[src/rtl/fx_requant_stream_pkg.sv]
// Shared fixed-point definitions: mode encodings plus width and range-limit helpers
// used by the requantization pipeline.
package fx_requant_stream_pkg;

    typedef enum logic [1:0] {
        RND_FLOOR      = 2'd0,
        RND_HALF_UP    = 2'd1,
        RND_CONVERGENT = 2'd2,
        RND_TO_ZERO    = 2'd3
    } rndMode_e;

    typedef enum logic {
        OVF_WRAP = 1'b0,
        OVF_SAT  = 1'b1
    } ovfMode_e;

    function automatic int maxOf(input int a, input int b);
        return (a > b) ? a : b;
    endfunction

    // Quantized width before range limiting; the extra bit absorbs the rounding carry.
    function automatic int midWidth(input int inW, input int inFrac, input int outFrac);
        return inW - maxOf(inFrac - outFrac, 0) + maxOf(outFrac - inFrac, 0) + 1;
    endfunction

    function automatic longint outMax(input int outW);
        return (longint'(1) << (outW - 1)) - 1;
    endfunction

    function automatic longint outMin(input int outW);
        return -(longint'(1) << (outW - 1));
    endfunction

endpackage

[src/rtl/fx_round_stage.sv]
// First pipeline stage: rescales the input to the output fraction using the
// per-sample rounding mode and registers the result with its overflow mode.
module fx_round_stage
    import fx_requant_stream_pkg::*;
#(
    parameter int IN_W     = 13,
    parameter int IN_FRAC  = 8,
    parameter int OUT_FRAC = 4,
    parameter int MID_W    = midWidth(IN_W, IN_FRAC, OUT_FRAC)
) (
    input  logic             clk,
    input  logic             rst,
    input  logic             valid_i,
    output logic             ready_o,
    input  logic [IN_W-1:0]  data_i,
    input  logic [1:0]       rnd_i,
    input  logic             sat_i,
    input  logic             advance_i,
    output logic             valid_o,
    output logic [MID_W-1:0] data_o,
    output logic             sat_o
);

    localparam int D = IN_FRAC - OUT_FRAC;

    logic [MID_W-1:0] quant;
    logic             valid_q, valid_d;
    logic [MID_W-1:0] data_q, data_d;
    logic             sat_q, sat_d;
    logic             load;

    generate
        if (D > 0) begin : gDrop
            localparam logic [IN_W:0] ONE      = (IN_W + 1)'(1);
            localparam logic [IN_W:0] HALF     = ONE << (D - 1);
            localparam logic [IN_W:0] LSB_MASK = (ONE << D) - ONE;

            logic [IN_W:0] extData;
            logic [IN_W:0] bias;
            logic [IN_W:0] sum;
            logic          unusedLowBits;

            // Every mode is a bias added before a floor shift; convergent biases by
            // half-minus-one plus the kept LSB so exact halves land on an even result.
            always_comb begin
                extData = {data_i[IN_W-1], data_i};
                bias    = '0;
                case (rndMode_e'(rnd_i))
                    RND_FLOOR:      bias = '0;
                    RND_HALF_UP:    bias = HALF;
                    RND_CONVERGENT: bias = HALF - ONE + (IN_W + 1)'(data_i[D]);
                    RND_TO_ZERO:    bias = data_i[IN_W-1] ? LSB_MASK : '0;
                    default:        bias = '0;
                endcase
                sum = extData + bias;
            end

            assign quant         = sum[IN_W:D];
            assign unusedLowBits = ^sum[D-1:0];
        end else begin : gShift
            localparam int SH = -D;
            assign quant = MID_W'(signed'(data_i)) << SH;
        end
    endgenerate

    assign ready_o = !valid_q || advance_i;
    assign load    = valid_i && ready_o;

    always_comb begin
        valid_d = valid_q;
        data_d  = data_q;
        sat_d   = sat_q;
        if (load) begin
            valid_d = 1'b1;
            data_d  = quant;
            sat_d   = sat_i;
        end else if (advance_i) begin
            valid_d = 1'b0;
        end
    end

    always_ff @(posedge clk) begin
        if (rst) begin
            valid_q <= 1'b0;
            data_q  <= '0;
            sat_q   <= 1'b0;
        end else begin
            valid_q <= valid_d;
            data_q  <= data_d;
            sat_q   <= sat_d;
        end
    end

    assign valid_o = valid_q;
    assign data_o  = data_q;
    assign sat_o   = sat_q;

endmodule

[src/rtl/fx_requant_stream.sv]
// Two-stage streaming requantizer: rounding stage, then range limiting into the
// output register, with saturating positive/negative overflow event counters.
module fx_requant_stream
    import fx_requant_stream_pkg::*;
#(
    parameter int IN_W     = 13,
    parameter int IN_FRAC  = 8,
    parameter int OUT_W    = 8,
    parameter int OUT_FRAC = 4,
    parameter int CNT_W    = 16
) (
    input  logic             clk,
    input  logic             rst,
    input  logic             i_valid,
    output logic             i_ready,
    input  logic [IN_W-1:0]  i_data,
    input  logic [1:0]       i_rnd,
    input  logic             i_sat,
    output logic             o_valid,
    input  logic             o_ready,
    output logic [OUT_W-1:0] o_data,
    output logic             o_ovf,
    input  logic             cnt_clr,
    output logic [CNT_W-1:0] ovf_pos_cnt,
    output logic [CNT_W-1:0] ovf_neg_cnt
);

    localparam int MID_W = midWidth(IN_W, IN_FRAC, OUT_FRAC);
    localparam int EXT_W = maxOf(MID_W, OUT_W) + 1;

    localparam logic signed [EXT_W-1:0] OUT_MAX = EXT_W'(outMax(OUT_W));
    localparam logic signed [EXT_W-1:0] OUT_MIN = EXT_W'(outMin(OUT_W));

    logic             s1Valid;
    logic [MID_W-1:0] s1Data;
    logic             s1Sat;
    logic             s2Load;

    logic signed [EXT_W-1:0] wide;
    logic                    isOvf;
    logic [OUT_W-1:0]        limited;

    logic             s2Valid_q, s2Valid_d;
    logic [OUT_W-1:0] oData_q, oData_d;
    logic             oOvf_q, oOvf_d;
    logic             oNeg_q, oNeg_d;
    logic [CNT_W-1:0] posCnt_q, posCnt_d;
    logic [CNT_W-1:0] negCnt_q, negCnt_d;
    logic             ovfEvent;

    assign s2Load = !s2Valid_q || o_ready;

    fx_round_stage #(
        .IN_W     (IN_W),
        .IN_FRAC  (IN_FRAC),
        .OUT_FRAC (OUT_FRAC),
        .MID_W    (MID_W)
    ) u_round (
        .clk       (clk),
        .rst       (rst),
        .valid_i   (i_valid),
        .ready_o   (i_ready),
        .data_i    (i_data),
        .rnd_i     (i_rnd),
        .sat_i     (i_sat),
        .advance_i (s2Load),
        .valid_o   (s1Valid),
        .data_o    (s1Data),
        .sat_o     (s1Sat)
    );

    // Overflow is judged on the full-width quantized value so it is reported in both modes.
    always_comb begin
        wide    = EXT_W'(signed'(s1Data));
        isOvf   = (wide > OUT_MAX) || (wide < OUT_MIN);
        limited = wide[OUT_W-1:0];
        if (isOvf && (ovfMode_e'(s1Sat) == OVF_SAT)) begin
            limited = wide[EXT_W-1] ? OUT_MIN[OUT_W-1:0] : OUT_MAX[OUT_W-1:0];
        end
    end

    always_comb begin
        s2Valid_d = s2Valid_q;
        oData_d   = oData_q;
        oOvf_d    = oOvf_q;
        oNeg_d    = oNeg_q;
        if (s2Load) begin
            s2Valid_d = s1Valid;
            if (s1Valid) begin
                oData_d = limited;
                oOvf_d  = isOvf;
                oNeg_d  = wide[EXT_W-1];
            end
        end
    end

    assign ovfEvent = s2Valid_q && o_ready && oOvf_q;

    // Clear takes priority over a same-cycle event; counts stick at all-ones.
    always_comb begin
        posCnt_d = posCnt_q;
        negCnt_d = negCnt_q;
        if (cnt_clr) begin
            posCnt_d = '0;
            negCnt_d = '0;
        end else if (ovfEvent) begin
            if (!oNeg_q && (posCnt_q != '1)) posCnt_d = posCnt_q + 1'b1;
            if (oNeg_q && (negCnt_q != '1))  negCnt_d = negCnt_q + 1'b1;
        end
    end

    always_ff @(posedge clk) begin
        if (rst) begin
            s2Valid_q <= 1'b0;
            oData_q   <= '0;
            oOvf_q    <= 1'b0;
            oNeg_q    <= 1'b0;
            posCnt_q  <= '0;
            negCnt_q  <= '0;
        end else begin
            s2Valid_q <= s2Valid_d;
            oData_q   <= oData_d;
            oOvf_q    <= oOvf_d;
            oNeg_q    <= oNeg_d;
            posCnt_q  <= posCnt_d;
            negCnt_q  <= negCnt_d;
        end
    end

    assign o_valid     = s2Valid_q;
    assign o_data      = oData_q;
    assign o_ovf       = oOvf_q;
    assign ovf_pos_cnt = posCnt_q;
    assign ovf_neg_cnt = negCnt_q;

endmodule

[config.mk]
export PLATFORM = asap7
export DESIGN_NAME = fx_requant_stream
export DESIGN_NICKNAME = d
export VERILOG_FILES = /design/src/rtl/fx_requant_stream_pkg.sv /design/src/rtl/fx_round_stage.sv /design/src/rtl/fx_requant_stream.sv
export SDC_FILE = /design/constraint.sdc
export NUM_CORES = 1
export LEC_CHECK = 0
export ABC_AREA = 1
export BUFFER_PORTS_ARGS = -buffer_cell BUFx4_ASAP7_75t_R
export CAP_MARGIN = 10
export CORE_ASPECT_RATIO = 0.6
export CORE_MARGIN = 1.2
export CORE_UTILIZATION = 50
export CORNER = BC
export CTS_CLUSTER_DIAMETER = 30
export DETAILED_ROUTE_END_ITERATION = 8
export GPL_ROUTABILITY_DRIVEN = 0
export PLACE_DENSITY = 0.73
export SLEW_MARGIN = 20
export SYNTH_ARGS = -nofsm -noshare
export SYNTH_HDL_FRONTEND = slang
export SYNTH_SLANG_ARGS = --single-unit
[constraint.sdc]
# times in ps, capacitances in fF
create_clock -name clk -period 320 [get_ports clk]
set_input_delay 64 -clock clk [delete_from_list [all_inputs] [get_ports clk]]
set_output_delay 64 -clock clk [all_outputs]
set_load 10 [all_outputs]
==> impl_metrics.env, run 1 <==
export IMPL_hold_path_endpoint="ovf_neg_cnt[14]"
export IMPL_routedWlPerCell_um=1.65
export IMPL_post_cts_resize_count=0
export IMPL_share_clk_of_total_power=0.298
export IMPL_number_of_global_route_vias_before_repair=3169
export IMPL_vias=3292
export IMPL_swShare=0.282
export IMPL_highest_count_cells_in_the_layout_ignoring_fill_and_taps="INVx1 (68), BUFx4 (68), DFFHQNx1 (55)"
export IMPL_maximum_number_of_pins_on_one_net_before_global_route_repair=20
export IMPL_clock_tree_htree_level_count=2
export IMPL_die_width_um=15.3
export IMPL_crit_chain="NOR2x2 > NAND2x2 > NOR3x2 > NAND3x2 > NOR2x2 > AOI21x1 > BUFx6f > NAND2x1 > AOI21x1"
export IMPL_die_height_um=10.1
export IMPL_hold_path_depth=1
export IMPL_synth_avg_cell_area_um2=0.124
export IMPL_drive_above_1_share=0.320
export IMPL_r2r_cells=9
export IMPL_crit_fanout=9
export IMPL_headroom_to_the_max_slew_limit=0.643
export IMPL_leakagePower_uw=0.0355
export IMPL_clk_latency_ps=45
export IMPL_ios=64
export IMPL_clkTransAtPathRegs_ps=23
export IMPL_worst_ep_required_time_ps=353
export IMPL_final_setup_viol_count=0
export IMPL_preCtsSetupSlack_ps=79.3
export IMPL_power_density_nw_per_um2=8770
export IMPL_timing_hold_worst_start="ovf_neg_cnt[14]"
export IMPL_worst_path_largest_cell_delay_ps=51
export IMPL_core_area_um2=97.2
export IMPL_area_delta_synth_final_pct=16.4
export IMPL_clock_fmax_mhz=4130
export IMPL_firstDrtPassIters=4
export IMPL_cts_sinks=55
export IMPL_num_nets_final=485
export IMPL_overflow=0
export IMPL_drcViolationCount=0
export IMPL_start_util=0.514
export IMPL_first_iter_violations=45
export IMPL_wirelength_um=862
export IMPL_worst_hold_path_type="flop to flop"
export IMPL_register_area_um2=16.0
export IMPL_cts_root_buffer_cell="BUFx4"
export IMPL_netSwitchingPower_uw=144
export IMPL_tritoncts="built"
export IMPL_fin_hold_ws_ps=36.6
export IMPL_grt_setup_unrepaired="false"
export IMPL_fp_row_count=28
export IMPL_post_route_min_period_ps=242
export IMPL_netlist_instances=403
export IMPL_critPathLaunchType="flop"
export IMPL_post_route_worst_setup_slack_ps=77.8
export IMPL_final_max_slew_violation_count=0
export IMPL_run_status="complete, no violations"
export IMPL_utilization=0.598
export IMPL_slowest_stage="DFFHQNx1"
export IMPL_n_antenna_cell=0
export IMPL_worst_setup_path_end_kind="flop"
export IMPL_tritoncts_num_buffers=5
export IMPL_portBuffers=63
export IMPL_cts_post_setup_buffers_inserted=0
export IMPL_hold_buffers=0
export IMPL_route_detailed_vias_per_inst=6.32
export IMPL_cap_violations=0
export IMPL_worst_r2r_startpoint="ovf_pos_cnt[1]"
export IMPL_cts_max_path_buffers=2
export IMPL_dp_final_hpwl_um=700
export IMPL_grt_first_pass_wirelength_um=1450
export IMPL_clock_skew_final_ps=3.06
export IMPL_ir_worst_vdd_uv=3040
export IMPL_final_setup_tns_ps=0
export IMPL_p_int_uw=366
export IMPL_data_arrival_time_of_the_worst_path_ps=275
export IMPL_final_period_utilization=0.757
export IMPL_yosysSeqAreaShare=0.321
export IMPL_criticalPathCategory="flop to flop"
export IMPL_final_layout_fill_cell_count=552
export IMPL_multiInputGateArea_um2=29.1
export IMPL_grt_util_all_layers=0.0730
export IMPL_timing_hold_violations_final=0
export IMPL_synth_seq_cells=55
export IMPL_share_seq_of_total_power=0.534
export IMPL_design_die_area_um2=155
export IMPL_synth_fp_nets=424
export IMPL_tightestPinTransition_ps=114
export IMPL_postRouteAntennaNets=0
export IMPL_distinct_cell_type_count_of_the_synthesized_netlist=32
export IMPL_comb_power_share=0.168
export IMPL_worstReg2RegEnd="ovf_pos_cnt[13]"
export IMPL_synthesis_area_um2=49.9
export IMPL_synth_warnings=1
export IMPL_reg2reg_slack_ps=78
-- cells by family (layout without fill, tap and decap cells) --
family / count (synthesis) / after routing / share of synthesized area
simple gates: 140 / 140 / 0.291
flops: 55 / 55 / 0.321
buf+inv: 90 / 152 / 0.0961
xor+xnor: 16 / 16 / 0.0514
compound gates: 102 / 102 / 0.241
-- worst max-delay path by stage --
stage,start,end,slack [ps],depth (start not counted)
floorplan,ovf_neg_cnt[2],ovf_neg_cnt[4],102,9
finish,ovf_pos_cnt[1],ovf_pos_cnt[13],78,9
CTS,ovf_pos_cnt[1],ovf_pos_cnt[13],79,9
global route,ovf_pos_cnt[1],ovf_pos_cnt[13],66,9
global placement,ovf_pos_cnt[0],ovf_pos_cnt[0],84,9
detailed placement,ovf_pos_cnt[1],ovf_pos_cnt[0],79,9
-- state kept, by name, summed over array words and instances, names as in the netlist, 8 cells and up --
| signal | flops |
|---|---|
| o_data | 8 |
| ovf_neg_cnt | 16 |
| ovf_pos_cnt | 16 |
| u_round.data_o | 10 |
-- area by class of cell --
cell class / count / area share
Clock inverter: 2 / 0.00301
Tap cell: 56 / 0.0281
Inverter: 77 / 0.0617
Sequential cell: 55 / 0.276
Timing Repair Buffer: 67 / 0.118
Clock buffer: 6 / 0.0128
Multi-Input combinational cell: 258 / 0.501
-- cell usage after synthesis, drive strengths merged --
cell | instances | share of area
AOI211 | 1 | 0.0035
BUF | 13 | 0.024
AO21 | 12 | 0.021
XOR2 | 16 | 0.051
INV | 77 | 0.072
NAND2 | 53 | 0.11
OR4 | 2 | 0.0044
DFFHQN | 55 | 0.32
AOI221 | 7 | 0.029
AND3 | 4 | 0.0070
NOR3 | 4 | 0.015
AOI21 | 37 | 0.086
AND4 | 2 | 0.0041
OR3 | 2 | 0.0035
AND2 | 11 | 0.019
NOR2 | 53 | 0.098
OAI21 | 31 | 0.072
OA21 | 13 | 0.027
NAND3 | 6 | 0.027
OR2 | 3 | 0.0053
OA211 | 1 | 0.0023
-- critical path: cells and delay by family, from the launching register on --
kind                   cells  cell delay, ps
and+or+nand+nor            6              96
DFF                        1              51
AOI/OAI and AO/OA          2              47
buffers and inverters      1              28
-- stage by stage --
stage	cell area (um2)	std cells	total power (uW)
6_report	58.1	521	510
5_1_grt	58.1	521	521
4_1_cts	58.1	521	512
3_5_place_dp	57.2	513	368
3_3_place_gp	57.2	513	367
2_1_floorplan	49.9	403	347
-- routing by layer --
layer	track usage	vias up	wire length [um]
M5	0.0197	0	32
M2	0.178	1732	382
M7	0	-	0
M3	0.129	141	374
M4	0.0307	41	72
M6	0	0	0
M1	-	1378	-
-- power by group through the flow --
stage / Combinational (uW) / Sequential [uW] / Clock [uW]
after global placement: 85.1 / 282 / 0
after CTS: 85.8 / 272 / 154
after detailed placement: 85.7 / 282 / 0
final: 85.4 / 272 / 152
after global routing: 89.0 / 273 / 160
after floorplan: 64.9 / 282 / 0
No activity file was read; power rests on OpenSTA's default activity.
==> run 2: changes to the inputs <==
--- a/config.mk
+++ b/config.mk
@@ -15,7 +15,7 @@
 export CTS_CLUSTER_DIAMETER = 30
 export DETAILED_ROUTE_END_ITERATION = 8
 export GPL_ROUTABILITY_DRIVEN = 0
-export PLACE_DENSITY = 0.73
+export PLACE_DENSITY = 0.76
 export SLEW_MARGIN = 20
 export SYNTH_ARGS = -nofsm -noshare
 export SYNTH_HDL_FRONTEND = slang
==> constraint.sdc (replaced) <==
# times in ps, capacitances in fF
create_clock -name clk -period 208 [get_ports clk]
set_input_delay 41.6 -clock clk [delete_from_list [all_inputs] [get_ports clk]]
set_output_delay 41.6 -clock clk [all_outputs]
set_load 10 [all_outputs]
==> impl_metrics.env, run 2 (same netlist as run 1, synthesis figures left out) <==
export IMPL_final_max_slew_violation_count=0
export IMPL_design_die_area_um2=155
export IMPL_post_route_min_period_ps=199
export IMPL_share_seq_of_total_power=0.561
export IMPL_critPathLaunchType="flop"
export IMPL_n_antenna_cell=0
export IMPL_die_height_um=10.1
export IMPL_reg2reg_slack_ps=9
export IMPL_headroom_to_the_max_slew_limit=0.787
export IMPL_dp_final_hpwl_um=712
export IMPL_portBuffers=63
export IMPL_ir_worst_vdd_uv=4100
export IMPL_criticalPathCategory="flop to output port"
export IMPL_vias=3384
export IMPL_tritoncts_num_buffers=5
export IMPL_final_period_utilization=0.957
export IMPL_fp_row_count=28
export IMPL_mostFrequentLayoutCell="BUFx4"
export IMPL_cts_sinks=55
export IMPL_ios=64
export IMPL_worst_ep_required_time_ps=166
export IMPL_cts_max_path_buffers=2
export IMPL_share_clk_of_total_power=0.259
export IMPL_postRouteAntennaNets=0
export IMPL_swShare=0.284
export IMPL_start_util=0.514
export IMPL_critical_path_endpoint="i_ready"
export IMPL_route_detailed_vias_per_inst=6.27
export IMPL_fin_hold_ws_ps=15.4
export IMPL_area_delta_synth_final_pct=19.7
export IMPL_worst_r2r_startpoint="ovf_neg_cnt[3]"
export IMPL_power_density_nw_per_um2=12500
export IMPL_cap_violations=0
export IMPL_p_int_uw=535
export IMPL_die_width_um=15.3
export IMPL_hold_buffers=0
export IMPL_drcViolationCount=0
export IMPL_comb_power_share=0.180
export IMPL_worst_hold_path_type="input port to flop"
export IMPL_drive_above_1_share=0.357
export IMPL_run_status="complete, no violations"
export IMPL_leakagePower_uw=0.0378
export IMPL_core_area_um2=97.2
export IMPL_clock_fmax_mhz=5020
export IMPL_highest_count_cells_in_the_layout_ignoring_fill_and_taps="BUFx4 (67), INVx1 (64), DFFHQNx1 (54)"
export IMPL_firstDrtPassIters=2
export IMPL_tightestPinTransition_ps=68.3
export IMPL_tritoncts="built"
export IMPL_grt_util_all_layers=0.0729
export IMPL_data_arrival_time_of_the_worst_path_ps=158
export IMPL_grt_setup_unrepaired="true"
export IMPL_worstReg2RegEnd="ovf_neg_cnt[7]"
export IMPL_utilization=0.615
export IMPL_crit_fanout=3
export IMPL_grt_first_pass_wirelength_um=1460
export IMPL_clock_skew_final_ps=3.14
export IMPL_num_nets_final=505
export IMPL_clock_tree_htree_level_count=2
export IMPL_first_iter_violations=22
export IMPL_maximum_number_of_pins_on_one_net_before_global_route_repair=20
export IMPL_clkTransAtPathRegs_ps=23
export IMPL_wirelength_um=867
export IMPL_worst_setup_path_end_kind="output port"
export IMPL_cts_root_buffer_cell="BUFx4"
export IMPL_timing_hold_violations_final=0
export IMPL_final_setup_viol_count=0
export IMPL_routedWlPerCell_um=1.61
export IMPL_clk_latency_ps=44
export IMPL_critical_path_start="o_valid"
export IMPL_r2r_cells=9
export IMPL_netSwitchingPower_uw=212
export IMPL_number_of_global_route_vias_before_repair=3260
export IMPL_overflow=0
## run 2: worst min path at each step
stage / start / to / slack, ps / cells after the start
after floorplan: ovf_neg_cnt[14] / ovf_neg_cnt[14] / 35 / 1
after global placement: ovf_neg_cnt[14] / ovf_neg_cnt[14] / 36 / 1
after detailed placement: ovf_neg_cnt[14] / ovf_neg_cnt[14] / 36 / 1
after CTS: rst / u_round.data_o[2] / 15 / 2
after global routing: rst / u_round.data_o[2] / 14 / 2
final: rst / u_round.data_o[2] / 15 / 2
## run 2: what timing repair did
action / CTS / global route
setup buffers: 0 / 3
endpoints found under the setup margin: 1 / 14
gates resized for setup: 1 / 2
pin swaps: 0 / 8
hold endpoints to repair: 0 / 0
## run 2: critical path: stages, from the launching register on
cell      delay [ps]
DFFHQNx1          48
NOR2x1            15
AND2x2            21
INVx1              9
BUFx4f            19
## run 2: metrics by stage
step                      total power (uW)  area [um2]  TNS (ps)  std cells  worst slack [ps]
after floorplan                        534        50.0      -121        403             -8.99
after global placement                 568        58.8         0        530              5.70
after detailed placement               569        58.8         0        530              3.46
after CTS                              750        59.5         0        537            0.0184
after global routing                   767        59.8    -0.488        540            -0.488
final                                  747        59.8         0        540              8.85
## run 2: final cells by class
cell class	instances	area [um2]
inverters	77	3.66
clock buffers	6	0.583
multi-input cells	258	29.1
flip-flops and latches	55	16.1
repair buffers	87	8.66
clock inverters	1	0.0729
fillers	544	37.4
well taps	56	1.63
## run 2: power groups by stage
| stage | clock, uW | sequential (uW) | combinational [uW] |
|---|---|---|---|
| after floorplan | 0 | 434 | 99.9 |
| after global placement | 0 | 435 | 133 |
| after detailed placement | 0 | 435 | 134 |
| after CTS | 197 | 419 | 135 |
| after global routing | 207 | 420 | 140 |
| final | 193 | 419 | 134 |
## run 2: layer usage
| metal | vias to the layer above | GRT usage | wire (um) |
|---|---|---|---|
| M1 | 1417 | - | - |
| M2 | 1780 | 0.175 | 392 |
| M3 | 142 | 0.129 | 364 |
| M4 | 45 | 0.0304 | 70 |
| M5 | 0 | 0.0224 | 39 |
| M6 | 0 | 0 | 0 |
| M7 | - | 0 | 0 |
==> run 3: changes to the inputs <==
--- a/config.mk
+++ b/config.mk
@@ -15,7 +15,9 @@
 export CTS_CLUSTER_DIAMETER = 30
 export DETAILED_ROUTE_END_ITERATION = 8
 export GPL_ROUTABILITY_DRIVEN = 0
+export GPL_TIMING_DRIVEN = 0
 export PLACE_DENSITY = 0.76
+export REMOVE_ABC_BUFFERS = 1
 export SLEW_MARGIN = 20
 export SYNTH_ARGS = -nofsm -noshare
 export SYNTH_HDL_FRONTEND = slang
==> impl_metrics.env, run 3 (same netlist as run 1, synthesis figures left out) <==
export IMPL_ios=64
export IMPL_worst_ep_required_time_ps=242
export IMPL_first_iter_violations=35
export IMPL_drcViolationCount=0
export IMPL_fp_row_count=28
export IMPL_die_height_um=10.1
export IMPL_ir_worst_vdd_uv=4050
export IMPL_design_die_area_um2=155
export IMPL_post_route_min_period_ps=208
export IMPL_vias=3451
export IMPL_final_max_slew_violation_count=0
export IMPL_maximum_number_of_pins_on_one_net_before_global_route_repair=21
export IMPL_m4_wirelength_um=97
export IMPL_postRouteAntennaNets=0
export IMPL_num_nets_final=505
export IMPL_run_status="complete, no violations"
export IMPL_clock_tree_htree_level_count=2
export IMPL_start_util=0.514
export IMPL_final_design_area_no_fill_um2=60.0
export IMPL_power_density_nw_per_um2=12300
export IMPL_grt_first_pass_wirelength_um=1450
export IMPL_number_of_global_route_vias_before_repair=3210
export IMPL_cts_sinks=55
export IMPL_route_detailed_vias_per_inst=6.40
export IMPL_grt_setup_unrepaired="true"
export IMPL_wl_m2_um=370
export IMPL_portBuffers=63
export IMPL_hold_buffers=0
export IMPL_area_delta_synth_final_pct=20.2
export IMPL_tritoncts="built"
export IMPL_tritoncts_num_buffers=5
export IMPL_worst_hold_path_type="input port to flop"
export IMPL_die_width_um=15.3
export IMPL_drive_above_1_share=0.364
export IMPL_clock_skew_final_ps=2.72
export IMPL_cap_violations=0
export IMPL_final_setup_viol_count=0
export IMPL_cts_root_buffer_cell="BUFx4"
export IMPL_clkTransAtPathRegs_ps=22
export IMPL_data_arrival_time_of_the_worst_path_ps=242
export IMPL_criticalPathCategory="flop to flop"
export IMPL_utilization=0.618
export IMPL_clock_fmax_mhz=4810
export IMPL_leakagePower_uw=0.0385
export IMPL_firstDrtPassIters=3
export IMPL_placed_area_um2=57.0
export IMPL_clk_latency_ps=45
export IMPL_multiInputGateArea_um2=29.3
export IMPL_grt_util_all_layers=0.0722
export IMPL_worst_setup_path_end_kind="flop"
export IMPL_critPathLaunchType="flop"
export IMPL_final_period_utilization=1.00
export IMPL_routedWlPerCell_um=1.63
export IMPL_crit_fanout=8
export IMPL_headroom_to_the_max_slew_limit=0.673
export IMPL_wirelength_um=878
export IMPL_timing_hold_violations_final=0
export IMPL_highest_count_cells_in_the_layout_ignoring_fill_and_taps="BUFx4 (68), INVx1 (65), DFFHQNx1 (53)"
export IMPL_core_area_um2=97.2
export IMPL_final_layout_fill_cell_count=551
export IMPL_mostFrequentLayoutCell="BUFx4"
export IMPL_tightestPinTransition_ps=105
export IMPL_dp_final_hpwl_um=672
export IMPL_n_antenna_cell=0
export IMPL_register_area_um2=16.1
export IMPL_dr_wl_m3_um=377
export IMPL_cts_max_path_buffers=2
export IMPL_overflow=0
## run 3: changes by cell type in the layout (fill, tap and decap cells not counted), sizes merged
cell  change
INV       -1
## run 3: per-layer routing
layer  GRT usage  share of wire  vias to the layer above
M5        0.0224          0.038                        0
M1             -              -                     1417
M3         0.128           0.43                      180
M7             0              0                        -
M6             0              0                        0
M4        0.0312           0.11                       36
M2         0.171           0.42                     1818
## run 3: critical path: stages (launching register included)
cell	delay (ps)
DFFHQNx2	46
NOR2x1	10
NAND2x1	19
NOR3x1	19
NAND3x1	23
NOR3x1	23
AOI21x1	17
BUFx6f	19
NAND2x1	9
AOI21x1	8
## run 3: path summary, 6_finish.rpt
kind / startpoint / to / slack (ps) / depth (start not counted)
worst min-delay path: i_valid / u_round.valid_o / 16 / 2
worst max-delay path: ovf_neg_cnt[4] / ovf_neg_cnt[7] / 0.06 / 9
worst min register to register: ovf_neg_cnt[14] / ovf_neg_cnt[14] / 37 / 1
worst max register to register: ovf_neg_cnt[4] / ovf_neg_cnt[7] / 0.06 / 9
## run 3: through the flow
| stage | TNS (ps) | std cells | setup WS [ps] | power [uW] | hold WS, ps |
|---|---|---|---|---|---|
| after floorplan | -719 | 390 | -43.2 | 529 | 35.2 |
| after global placement | -1948 | 509 | -107 | 565 | 36.3 |
| after detailed placement | -1914 | 510 | -107 | 566 | 37.0 |
| after CTS | 0 | 527 | 0.416 | 740 | 15.8 |
| after global routing | -74.5 | 539 | -6.95 | 758 | 14.6 |
| final | 0 | 539 | 0.0599 | 737 | 16.5 |
## run 3: report_power, final
| part | leakage, uW | internal (uW) | switching [uW] |
|---|---|---|---|
| Sequential | 0.00908 | 410 | 8.01 |
| Clock | 0.000424 | 64.7 | 122 |
| Combinational | 0.0290 | 55.9 | 76.4 |
## run 3: area by class of cell
class	count	share of cell area
clock buffer	6	0.00971
timing repair buffer	87	0.146
inverter	77	0.0605
tap	56	0.0272
multi-input combinational	258	0.489
sequential	55	0.268
## run 3: timing repair
action / CTS / global route
resized for setup: 7 / 5
endpoints found under the hold margin: 0 / 0
pin swaps: 3 / 21
cloned: 0 / 1
setup buffers: 11 / 11
endpoints found under the setup margin: 41 / 28
